**config.mk**
```make
export PLATFORM = asap7
export DESIGN_NAME = sad_min_select
export DESIGN_NICKNAME = d
export VERILOG_FILES = /design/src/rtl/sad_min_select.sv
export SDC_FILE = /design/constraint.sdc
export NUM_CORES = 1
export LEC_CHECK = 0
export CAP_MARGIN = 20
export CORE_MARGIN = 2.5
export CORE_UTILIZATION = 60
export CORNER = TC
export CTS_CLUSTER_DIAMETER = 20
export DETAILED_ROUTE_END_ITERATION = 7
export DONT_BUFFER_PORTS = 1
export PLACE_DENSITY = 0.78
export SYNTH_ARGS = -nofsm -noshare
export SYNTH_HDL_FRONTEND = slang
export SYNTH_SLANG_ARGS = --single-unit
```
**constraint.sdc**
```tcl
# times in ps, capacitances in fF
create_clock -name clk -period 420 [get_ports clk]
set_input_delay 105 -clock clk [delete_from_list [all_inputs] [get_ports clk]]
set_output_delay 105 -clock clk [all_outputs]
set_load 0.5 [all_outputs]
```
**src/rtl/sad_min_select.sv**
```systemverilog
// Minimum-SAD tracker over a raster-ordered square search window; reports the winning vector.
// Optional early termination on a SAD threshold is enabled by defining EARLY_TERM_EN.
module sad_min_select #(
    parameter int SAD_W  = 12,
    parameter int SRCH_N = 16,
    parameter int IDX_W  = 4
) (
    input  logic             clk,
    input  logic             reset,
    input  logic             start,
    input  logic             sad_valid,
    input  logic [SAD_W-1:0] sad_in,
`ifdef EARLY_TERM_EN
    input  logic [SAD_W-1:0] thresh,
`endif
    output logic             busy,
    output logic             done,
    output logic [IDX_W-1:0] cand_x,
    output logic [IDX_W-1:0] cand_y,
    output logic [SAD_W-1:0] best_sad,
    output logic [IDX_W-1:0] best_x,
    output logic [IDX_W-1:0] best_y
`ifdef EARLY_TERM_EN
    ,
    output logic             early
`endif
);

    typedef enum logic [1:0] {IDLE, SEARCH, DONE} state_t;

    localparam logic [IDX_W-1:0] LAST_IDX = IDX_W'(SRCH_N - 1);

    state_t             state_q, state_d;
    logic [IDX_W-1:0]   cand_x_q, cand_x_d;
    logic [IDX_W-1:0]   cand_y_q, cand_y_d;
    logic [SAD_W-1:0]   best_sad_q, best_sad_d;
    logic [IDX_W-1:0]   best_x_q, best_x_d;
    logic [IDX_W-1:0]   best_y_q, best_y_d;
    logic               first_q, first_d;
    logic               busy_q, busy_d;
    logic               done_q, done_d;
    logic               last_x, last_y;
`ifdef EARLY_TERM_EN
    logic               early_q, early_d;
`endif

    always_comb begin
        state_d    = state_q;
        cand_x_d   = cand_x_q;
        cand_y_d   = cand_y_q;
        best_sad_d = best_sad_q;
        best_x_d   = best_x_q;
        best_y_d   = best_y_q;
        first_d    = first_q;
        last_x     = (cand_x_q == LAST_IDX);
        last_y     = (cand_y_q == LAST_IDX);
`ifdef EARLY_TERM_EN
        early_d    = early_q;
`endif
        case (state_q)
            IDLE: begin
                if (start) begin
                    state_d  = SEARCH;
                    cand_x_d = '0;
                    cand_y_d = '0;
                    first_d  = 1'b1;
`ifdef EARLY_TERM_EN
                    early_d  = 1'b0;
`endif
                end
            end
            SEARCH: begin
                if (sad_valid) begin
                    // Strict compare keeps the earlier raster candidate on ties.
                    if (first_q || (sad_in < best_sad_q)) begin
                        best_sad_d = sad_in;
                        best_x_d   = cand_x_q;
                        best_y_d   = cand_y_q;
                    end
                    first_d = 1'b0;
                    if (last_x) begin
                        cand_x_d = '0;
                        cand_y_d = last_y ? '0 : cand_y_q + 1'b1;
                    end else begin
                        cand_x_d = cand_x_q + 1'b1;
                    end
                    if (last_x && last_y) begin
                        state_d = DONE;
                    end
`ifdef EARLY_TERM_EN
                    if (sad_in < thresh) begin
                        state_d = DONE;
                        early_d = 1'b1;
                    end
`endif
                end
            end
            DONE: begin
                state_d = IDLE;
            end
            default: begin
                state_d = IDLE;
            end
        endcase
        busy_d = (state_d == SEARCH);
        done_d = (state_d == DONE);
    end

    always_ff @(posedge clk) begin
        if (!reset) begin
            state_q    <= IDLE;
            cand_x_q   <= '0;
            cand_y_q   <= '0;
            best_sad_q <= '0;
            best_x_q   <= '0;
            best_y_q   <= '0;
            first_q    <= 1'b0;
            busy_q     <= 1'b0;
            done_q     <= 1'b0;
`ifdef EARLY_TERM_EN
            early_q    <= 1'b0;
`endif
        end else begin
            state_q    <= state_d;
            cand_x_q   <= cand_x_d;
            cand_y_q   <= cand_y_d;
            best_sad_q <= best_sad_d;
            best_x_q   <= best_x_d;
            best_y_q   <= best_y_d;
            first_q    <= first_d;
            busy_q     <= busy_d;
            done_q     <= done_d;
`ifdef EARLY_TERM_EN
            early_q    <= early_d;
`endif
        end
    end

    assign busy     = busy_q;
    assign done     = done_q;
    assign cand_x   = cand_x_q;
    assign cand_y   = cand_y_q;
    assign best_sad = best_sad_q;
    assign best_x   = best_x_q;
    assign best_y   = best_y_q;
`ifdef EARLY_TERM_EN
    assign early    = early_q;
`endif

endmodule

```
* Word level (Yosys, flattened, before mapping)
Cells that the tools add are included.
** Word-level totals
- Word-level logic and storage cells :: 42
- Input bits :: 16
- Output and inout bits :: 30
- Flip-flop bits (word level) :: 33
** Operators by class
- Add/sub/neg operators :: 2
- Magnitude comparators :: 1
- Muxes and demuxes :: 15
- Reduce and logical (&&, ||, !) cells :: 7
- Eq/ne operators :: 8
** Operators with widths (count)
- 2-to-1 mux 4 bit :: 6
- case mux 4 bit (2 select lines) :: 2
- less-than comparator 12 bit :: 1
- adder 4 x 1 -> 4 bit (second input constant) :: 2
- equality test 4 bit (second input constant) :: 2
- 2-to-1 mux 2 bit :: 3
- != test 2 bit (second input constant) :: 3
- AND reduction 3 bit :: 2
- equality test 2 x 1 -> 1 bit (second input constant) :: 2
- case mux 2 bit (2 select lines) :: 1
- AND reduction 4 bit :: 1
- equality test 2 bit (second input constant) :: 1
- logical NOT 2 bit :: 1
- 2-to-1 mux 1 bit :: 2
- case mux 1 bit (2 select lines) :: 1
- nonzero test 2 bit :: 1
- logical AND 1 bit :: 1
- logical OR 1 bit :: 1

* Logic depth before layout (Yosys ltp)
Gate-level depths: netlist of run 1.
- Depth in word-level cells :: 6
- Depth in mapped cells :: 7
- Mapped depth without buffers :: 6

* Worst setup path before layout of run 1
No wires, ideal clock.
- Path kind :: input to register
- Start :: input port sad_in[6]
- End :: register best_sad_q[0], in the netlist best_sad[0]
- Data required time :: 402.8 ps
- Path slack :: 100.5 ps
- Library setup time :: 17.2 ps
- Buffers on the path :: 1
- Arrival time :: 302.4 ps
- Stages on the path :: 7
- Cells stage by stage :: XNOR2x2 > OR4x1 > OR5x1 > AND3x1 > NAND2x1 > BUFx3 > AO21x2
** Between the ends
- Word-level cells in the longest chain between the ends :: 3
** RTL lines
- start, declared :: line 12 : input logic [SAD_W-1:0] sad_in,
- less-than comparator 12 bit :: line 75 : if (first_q || (sad_in < best_sad_q)) begin
- logical OR 1 bit :: line 75
- AND reduction 3 bit (no source line)
- end signal, assigned :: line 127 : best_sad_q <= best_sad_d;
- end, declared :: line 36 : logic [SAD_W-1:0] best_sad_q, best_sad_d;
No other way between the ends.
A chain may end at the register's enable or synchronous reset.

* Worst setup path after layout of run 1
- Start :: register best_sad_q[7], in the netlist best_sad[7]
- End :: register best_x_q[0], in the netlist best_x[0]
** Between the ends
- Word-level cells in the longest chain between the ends :: 3
** RTL lines
- less-than comparator 12 bit :: line 75
- logical OR 1 bit :: line 75
- AND reduction 3 bit (no source line)
- end signal, assigned :: line 128 : best_x_q <= best_x_d;
- end, declared :: line 37 : logic [IDX_W-1:0] best_x_q, best_x_d;
No other way between the ends.

==> run metrics, run 1 <==
diodes inserted 0; Slew Limit Fails 0; CTS tree built; flop2flop setup slack 83 ps; area grow syn2layout 4.50%; minimum clock period approximately 340 ps; outcome complete, no violations; Req. time, crit path about 460 ps; Critical Path Start best_sad[7]$_SDFFE_PN0P_; Ys Warns 1; Yosys reg bits 31; Setup violations, final 0; WP data arrival 376 ps; Worst slew margin a little under three fifths; total CTS buffers 5; hpwl dp 414 um; worst-path maximum fanout 20; most common cell after layout, fill and taps aside INVx1; # resized after CTS 0; Synth cell types 34; Hold Path Stages 1; most frequent cells in the layout 33 x INVx1, 31 x DFFHQNx1, 26 x AND3x1; Critical R2R Launch best_sad[7]$_SDFFE_PN0P_; clock tree buffer depth 2; Sum Neg Setup Slack 0 ps; Routed wire per std cell about 2.0 um; Slew @ Worst Pin approximately 140 ps; Clock Skews roughly 4 ps; crit-path cells XNOR2x2 -> OR4x1 -> OR5x1 -> AND3x1 -> NAND2x1 -> AO21x2; Worst R2R Path Depth 6; final cell count without fillers roughly 250; fmax between 2000 and 3000 MHz; DP Area about 26 um^2; DR vias/cell 6.66; Peak supply drop 1930 uV; Pre-Repair DR Iteration Count 4; Die X about 11 um; post-synthesis cell area roughly 25 um^2; Mapped Cells 208; CTS root buf BUFx2; RSZ-0062 raised after global routing no; worst skew pair latency around 50 ps; hold path endpoint state_q[1]$_SDFF_PN0_; WHS just over 50 ps; Hold Vio Cnt, Final 0; register area share after synthesis a little over a third; worst hold path type in2reg; number of global-route vias before repair between 1500 and 2000; LEAKAGE approximately 24 nW; Avg Cell Area, Syn around 0.12 um^2; Sink Count 31; Setup Buffers After CTS 0; nets around 220; placed insts around 250; Final ANT Viol Nets 0; grt ovf 0; die area between 100 and 150 um^2; Worst Setup Start Kind flip-flop; critical path's slowest cell DFFHQNx1; MaxCap Viol Count 0; hold path start sad_valid; WL final slightly above 500 um; Critical Path End Type flip-flop; reg2reg end best_x[0]$_SDFFE_PN0P_; Die Y ~11 um; Post-CTS Hold Fix Bufs 0; drt drc 0; crit path kind reg2reg; Power Density 6360 nW/um^2; number of fill cells in the layout 230; final worst-path cycle share 80.2%; initial drt markers 68; I/O Pins 46; Vias 1686; CORE AREA about 40 um^2; CP peak stage delay 72 ps; # port buffers 0; first-pass GRT wire length around 810 um; Final Power around 170 uW; design area 26.4 um^2; htree depth 2; Syn Nets ~220; share of layout cells above drive strength 1 a little under two fifths; pre-CTS setup slack 50.9 ps; Initial Util roughly 63%; Placer Congestion 0.538; largest net degree at the start of global routing 50; CTS clk-pin slew, worst paths just under 30 ps; fin util roughly two thirds; row cnt 23; worst setup margin about 83 ps; Total GRT Usage between 4 and 5%
[sequential cells by signal (all words and copies together) (netlist names)]
register,count
best_sad,12
best_x,4
best_y,4
cand_x,4
cand_y,4
busy,1
first_q,1
state_q,1
[routing by layer]
layer,GRT usage (%),routed length (um),vias up
M7,0,0,-
M5,1.86,34,0
M4,4.04,72,32
M6,0,0,0
M1,-,-,688
M2,7.35,159,861
M3,10.1,252,105
[cell families after synthesis]
group,count (synthesis),share of synthesized area [%]
buffers and inverters,42,9.16
AND/OR/NAND/NOR,81,29.1
flip-flops,31,35.7
adder cells (fa/ha/maj),1,0.519
AO/OA/AOI/OAI,45,20.4
XOR/XNOR,8,5.07
[where the power goes]
group          total [mW]  switching [mW]  internal [mW]
clock              0.0527          0.0296         0.0230
combinational      0.0221          0.0107         0.0114
sequential         0.0934         0.00287         0.0905
[synth_stat cells (all sizes together)]
cell type	instances	area [um^2]
OR2	7	0.642
OAI21	3	0.350
NOR2	3	0.262
AND2	23	2.01
DFFHQN	31	9.04
AND4	6	0.627
OA211	2	0.233
OA222	1	0.175
AND3	26	2.27
OA21	3	0.306
XOR2	6	0.962
NAND2	8	0.700
OR4	1	0.102
XNOR2	2	0.321
NAND3	1	0.160
AOI22	2	0.292
AOI21	1	0.117
INV	33	1.44
OA31	1	0.219
AND5	1	0.117
BUF	9	0.875
OR3	4	0.350
AO22	4	0.525
AO211	1	0.233
OAI22	1	0.146
OR5	1	0.117
AO21	26	2.57
MAJ	1	0.131
[area by class of cell]
class | count | area [um^2] | area share [%]
multi-input cells | 135 | 13.9 | 52.7
clock buffers | 8 | 0.671 | 2.54
inverters | 33 | 1.44 | 5.46
well taps | 46 | 1.34 | 5.07
flip-flops and latches | 31 | 9.04 | 34.2
[worst max-delay path by stage]
stage,endpoint,slack [ps],cells past startpoint
detailed placement,best_sad[1]$_SDFFE_PN0P_,51,6
finish,best_x[0]$_SDFFE_PN0P_,83,6
CTS,best_x[0]$_SDFFE_PN0P_,84,6
global route,best_x[0]$_SDFFE_PN0P_,75,6
global placement,best_x[1]$_SDFFE_PN0P_,56,6
floorplan,best_sad[0]$_SDFFE_PN0P_,100,7
[worst max-delay path, delay by kind of cell (launching register included)]
kind | cells | cell delay, ps
xor+xnor | 1 | 41
simple gates | 4 | 173
compound gates | 1 | 37
flops | 1 | 72
Note: power is estimated with default switching activity, not from simulation.
==> run 2, diff against run 1 <==
Settings changed: ABC_AREA set to 1, CORE_UTILIZATION 60 to 57.
Clock period 420 ps to 290 ps, I/O delays scaled along.
==> run metrics, run 2 <==
CORE AREA 51.9 um^2 (+30%); xor/xnor share of the synthesized area 5.07% (about the same); Critical Path End Type flip-flop; DP Area 32.1 um^2 (+25%); hold path start reset; final worst-path cycle share 94.7% (+14 points); area share of and/or/nand/nor cells after synthesis 27.4% (-1.8 points); Ys Warns 1 (unchanged); Die Y 12.4 um (+8.3%); WP data arrival 310 ps (-65 ps); Worst R2R Path Depth 10 (+4); row cnt 26 (+13%); Slew @ Worst Pin 86.3 ps (-54.1 ps); Vias 1974 (+17%); total CTS buffers 5 (unchanged); drt drc 0 (unchanged); Setup violations, final 0 (unchanged); Critical R2R Launch best_sad[9]$_SDFFE_PN0P_; post-synthesis cell area 31.6 um^2 (+25%); count leader, synth INVx1; minimum clock period 275 ps (-62.3 ps); Worst Setup Start Kind flip-flop; Slew Limit Fails 0 (unchanged); Sink Count 31 (unchanged); htree depth 2 (unchanged); Sum Neg Setup Slack 0 ps (unchanged); fmax 3640 MHz (+23%); main combinational cell family by area after synthesis simple AND/OR/NAND/NOR gates; die area 155 um^2 (+17%); diodes inserted 0 (unchanged); flop2flop setup slack 15 ps (-68 ps); Worst slew margin 73.0% (+17 points); post-synthesis adder-cell area fraction 0% (-0.52 points); number of fill cells in the layout 300 (+30%); Synth cell types 28 (-18%); crit path kind reg2reg; Final ANT Viol Nets 0 (unchanged); nets 271 (+22%); Peak supply drop 1680 uV (-13%); CTS tree built; placed insts 299 (+22%); Hold Vio Cnt, Final 0 (unchanged); Initial Util 60.9% (-2.5 points); first-pass GRT wire length 900 um (+11%); CP peak stage delay 80 ps (+8 ps); MaxCap Viol Count 0 (unchanged); most frequent cells in the layout 37 x INVx1, 30 x DFFHQNx1, 28 x AOI21x1, 28 x OAI21x1; register area share after synthesis 28.6% (-7.1 points); worst hold path type in2reg; reg2reg end best_x[1]$_SDFFE_PN0P_; Placer Congestion 0.533 (-0.84%); worst-path maximum fanout 20 (unchanged); synth top area cells DFFHQNx1 29%, AOI21x1 10%, OAI21x1 10%; grt ovf 0 (unchanged); Async SR Flop Fraction 0% (unchanged); Critical Path Start best_sad[9]$_SDFFE_PN0P_; CTS clk-pin slew, worst paths 30 ps (about the same); Post-CTS Hold Fix Bufs 0 (unchanged); Syn Nets 271 (+21%); Yosys reg bits 31 (unchanged); I/O Pins 46 (unchanged); Mapped Cells 255 (+23%); outcome complete, no violations; Routed wire per std cell 1.87 um (-8.5%); worst skew pair latency 50 ps (about the same); top cells by count, synth 37 x INVx1, 31 x DFFHQNx1, 28 x AOI21x1, 28 x OAI21x1; CP endpoint best_x[1]$_SDFFE_PN0P_; critical path's slowest cell DFFHQNx2; LEAKAGE 26.4 nW (+8.3%); number of global-route vias before repair 1839 (+9.3%); most area-hungry cell type in the Yosys netlist DFFHQNx1; clock tree buffer depth 2 (unchanged); DR vias/cell 6.41 (-3.8%); most common cell after layout, fill and taps aside INVx1; hpwl dp 472 um (+14%); design area 33.0 um^2 (+25%); max FFs per register 12 (unchanged); Reg area 9.05 um^2 (+0.16%); WL final 577 um (+11%); share of layout cells above drive strength 1 19.9% (-17 points); initial drt markers 56 (-18%); fin util 63.6% (-2.6 points); Avg Cell Area, Syn 0.124 um^2 (+1.9%); Die X 12.4 um (+8.3%); Total GRT Usage 4.66% (-0.091 points); compound-cell area share of the yosys netlist 26.5% (+6.1 points); cell mode on critical path NOR2x1; # port buffers 0 (unchanged); largest net degree at the start of global routing 22 (-56%); multi-input logic area 18.6 um^2 (+34%); Clock Skews 4.07 ps (-0.0371 ps); Pre-Repair DR Iteration Count 4 (unchanged); area grow syn2layout 4.52% (about the same); CTS root buf BUFx2; Power Density 8380 nW/um^2 (+32%); final cell count without fillers 308 (+22%); top_reg_cell synth DFFHQNx1; crit-path cells NOR2x2 -> NOR2x1 -> NAND2x1 -> NOR2x1 -> NAND2x1 -> NOR2x1 -> OAI21x1 -> BUFx10 -> NAND3x1 -> AOI21x1; share of the synthesized area in the top cell type 28.6% (-7.1 points); Req. time, crit path 326 ps (-133 ps)
-- run 2: cell types whose count changed in the layout (fill, tap and decap cells not counted), moves of 6 or more --
| cell | delta |
|---|---|
| NOR2x1 | +13 |
| OAI21x1 | +25 |
| AND3x1 | -18 |
| AO21x2 | -20 |
| INVx2 | +9 |
| NAND3x1 | +19 |
| OR2x2 | -6 |
| AO21x1 | +6 |
| AOI21x1 | +27 |
| BUFx3 | +6 |
| AND2x2 | -17 |
| NAND2x1 | +12 |
-- run 2: where the power goes --
part           total [mW]  switching (mW)  internal, mW  leakage, nW
registers           0.134         0.00385         0.130         6.87
clock network      0.0755          0.0421        0.0334        0.682
logic              0.0673          0.0432        0.0241         18.8
total               0.277          0.0892         0.188         26.4
-- run 2: final cells by class --
class                           instances  share of cell area (%)
Clock buffer                            8                    2.03
Inverter                               46                    6.49
Multi-Input combinational cell        162                    56.4
Sequential cell                        31                    27.4
Tap cell                               52                    4.59
Timing Repair Buffer                    9                    3.09
-- run 2: worst min-delay path by stage --
stage / cells after the start / end / slack [ps]
2_1_floorplan: 1 / cand_y[1]$_SDFFE_PN0P_ / 61
3_3_place_gp: 1 / cand_y[1]$_SDFFE_PN0P_ / 63
3_5_place_dp: 1 / cand_y[1]$_SDFFE_PN0P_ / 64
4_1_cts: 1 / cand_y[0]$_SDFFE_PN0P_ / 16
5_1_grt: 1 / cand_y[0]$_SDFFE_PN0P_ / 13
6_report: 1 / cand_y[2]$_SDFFE_PN0P_ / 18
-- run 2: cells by family after synthesis --
family,count (synthesis)
AND/OR/NAND/NOR,78
XOR/XNOR,10
AO/OA/AOI/OAI,74
flip-flops,31
buffers and inverters,62
-- run 2: layer usage --
| layer | vias to the layer above | wire length [um] | track usage [%] |
|---|---|---|---|
| M1 | 811 | - | - |
| M2 | 1013 | 185 | 8.70 |
| M3 | 107 | 270 | 8.83 |
| M4 | 43 | 67 | 2.75 |
| M5 | 0 | 53 | 2.67 |
| M6 | 0 | 0 | 0 |
| M7 | - | 0 | 0 |
-- run 2: metrics by stage --
step | setup WS, ps | hold WS [ps] | power (mW)
3_5_place_dp | 9.89 | 63.8 | 0.206
2_1_floorplan | 22.1 | 60.8 | 0.207
3_3_place_gp | 16.9 | 62.9 | 0.206
6_report | 15.4 | 17.8 | 0.277
4_1_cts | 6.85 | 16.3 | 0.277
5_1_grt | -0.0899 | 12.8 | 0.286
-- run 2: what timing repair did --
action                     CTS  global route
hold endpoints to repair     0             0
setup endpoints to repair    0            16
setup buffers                0             1
gates resized for setup      0             2
-- run 2: critical path: cells and delay by family (launching register included) --
family	cells	cell delay (ps)
flops	1	80
compound gates	2	30
simple gates	7	111
buf+inv	1	35
==> run 3, diff against run 2 <==
Settings changed: CORE_UTILIZATION 57 to 60, CTS_CLUSTER_SIZE set to 14.
Clock period 290 ps to 260 ps, I/O delays scaled along.
==> run metrics, run 3 (synthesis results as in run 2) <==
most frequent cells in the layout 37 x INVx1, 30 x DFFHQNx1, 28 x AOI21x1, 28 x OAI21x1; Power Density 9340 nW/um^2 (+11%); worst setup margin -8.94 ps (-24.3 ps); Pre-Repair DR Iteration Count 2 (-2); initial drt markers 25 (-55%); Worst slew margin 73.0% (about the same); Final ANT Viol Nets 0 (unchanged); max FFs per register 12 (unchanged); grt ovf 0 (unchanged); RSZ-0062 raised after global routing yes; nets 286 (+5.5%); Total GRT Usage 5.00% (+0.33 points); row cnt 26 (unchanged); Clock Skews 4.14 ps (+0.0623 ps); Worst R2R Path Depth 10 (unchanged); final worst-path cycle share 103% (+8.7 points); failing checks negative setup slack; share of layout cells above drive strength 1 24.1% (+4.2 points); total CTS buffers 5 (unchanged); Hold Vio Cnt, Final 0 (unchanged); htree depth 2 (unchanged); area grow syn2layout 8.90%; drt drc 0 (unchanged); hold path start reset; combinational power share 25.9% (+1.6 points); net switching fraction of the power 31.3% (-0.92 points); hpwl dp 498 um (+5.4%); WL final 598 um (+3.6%); Worst Setup Start Kind flip-flop; Peak supply drop 2220 uV (+32%); fin util 68.3% (+4.7 points); CTS root buf BUFx2; diodes inserted 0 (unchanged); Slew Limit Fails 0 (unchanged); clock tree buffer depth 2 (unchanged); Setup violations, final 20 (+20); flop2flop setup slack -9 ps (-24 ps); Placer Congestion 0.533 (about the same); Req. time, crit path 295 ps (-31 ps); Hold Path Stages 1 (unchanged); register share of total power 46.3% (-2.1 points); DR vias/cell 6.38 (-0.52%); LEAKAGE 29.0 nW (+10%); number of fill cells in the layout 281 (-6.3%); Vias 2053 (+4.0%); Critical Path End Type flip-flop; most common cell after layout, fill and taps aside INVx1; Sum Neg Setup Slack -114 ps (-114 ps); Routed wire per std cell 1.86 um (-0.87%); Net Switching 101 uW (+13%); CTS clk-pin slew, worst paths 29 ps (about the same); CTS tree built; Critical Path Start best_sad[9]$_SDFFE_PN0P_; CORE AREA 50.4 um^2 (-2.9%); Sink Count 31 (unchanged); Die Y 12.3 um (-1.5%); Critical R2R Launch best_sad[9]$_SDFFE_PN0P_; hold path endpoint cand_x[3]$_SDFFE_PN0P_; fmax 3720 MHz (+2.1%); I/O Pins 46 (unchanged); die area 150 um^2 (-3.0%); worst skew pair latency 50 ps (about the same); outcome complete, but fails checks; crit path kind reg2reg; Die X 12.3 um (-1.5%); MaxCap Viol Count 0 (unchanged); first-pass GRT wire length 971 um (+7.9%); Post-CTS Hold Fix Bufs 0 (unchanged); worst-path maximum fanout 11 (-45%); Slew @ Worst Pin 86.4 ps (+0.0152 ps); reg2reg end best_sad[1]$_SDFFE_PN0P_; Initial Util 62.7% (+1.8 points); minimum clock period 269 ps (-5.67 ps); Clk pwr share 27.7% (+0.4 points); WP data arrival 304 ps (-6 ps); internal power 221 uW (+18%); # port buffers 0 (unchanged); worst hold path type in2reg; largest net degree at the start of global routing 22 (unchanged); number of global-route vias before repair 1980 (+7.7%)
## run 3: changes by cell type in the layout (fill, tap and decap cells not counted), sizes merged
cell	before	now
BUF	17	31
## run 3: routing by layer
layer	wire [um]	vias to the layer above	global-route usage, %	part of all wire [%]
M7	0	-	0	0
M3	295	113	10.3	49
M6	0	0	0	0
M1	-	840	-	-
M2	190	1063	8.95	32
M4	70	37	3.01	12
M5	43	0	2.07	7.2
## run 3: final cells by class
| class | instances | area [um^2] | share of cell area (%) |
|---|---|---|---|
| Timing Repair Buffer | 24 | 2.39 | 6.95 |
| Clock buffer | 7 | 0.685 | 1.99 |
| Sequential cell | 31 | 9.05 | 26.3 |
| Inverter | 46 | 2.14 | 6.23 |
| Tap cell | 52 | 1.52 | 4.40 |
| Multi-Input combinational cell | 162 | 18.6 | 54.1 |
## run 3: worst max-delay path, stage by stage (launching register included)
cell and delay (ps):
DFFHQNx2 76, BUFx3 27, AOI22x1 14, NAND2x1 13
NOR2x1 15, BUFx3 20, AOI21x1 11, AOI21x1 20
BUFx6f 29, OAI21x1 13, AOI21x1 13
## run 3: timing repair
item                       4_1_cts  5_1_grt
setup buffers                    2        0
resized for setup                1        0
setup endpoints to repair       20       20
## run 3: how the worst max path moves through the flow
stage                                     to  cells after the start
finish              best_sad[1]$_SDFFE_PN0P_                     10
global route        best_sad[1]$_SDFFE_PN0P_                     10
CTS                 best_sad[0]$_SDFFE_PN0P_                     10
detailed placement    best_x[1]$_SDFFE_PN0P_                     10
global placement      best_x[1]$_SDFFE_PN0P_                     10
floorplan           best_sad[0]$_SDFFE_PN0P_                     11
## run 3: power by group through the flow
stage          sequential, mW  clock [mW]  combinational [mW]
6_report                0.149      0.0891              0.0833
5_1_grt                 0.149      0.0952              0.0873
3_5_place_dp            0.155           0              0.0831
2_1_floorplan           0.155           0              0.0758
4_1_cts                 0.149      0.0904              0.0837
3_3_place_gp            0.155           0              0.0826
## run 3: metrics by stage
| stage | cells | area [um^2] | setup slack, ps | hold slack (ps) | total power [mW] |
|---|---|---|---|---|---|
| detailed placement | 313 | 33.5 | -11.3 | 63.6 | 0.238 |
| global placement | 313 | 33.5 | -8.59 | 63.6 | 0.238 |
| CTS | 322 | 34.4 | -9.06 | 8.60 | 0.323 |
| global route | 322 | 34.4 | -20.7 | 5.05 | 0.332 |
| finish | 322 | 34.4 | -8.94 | 10.2 | 0.321 |
| floorplan | 255 | 31.6 | 0.613 | 60.8 | 0.231 |
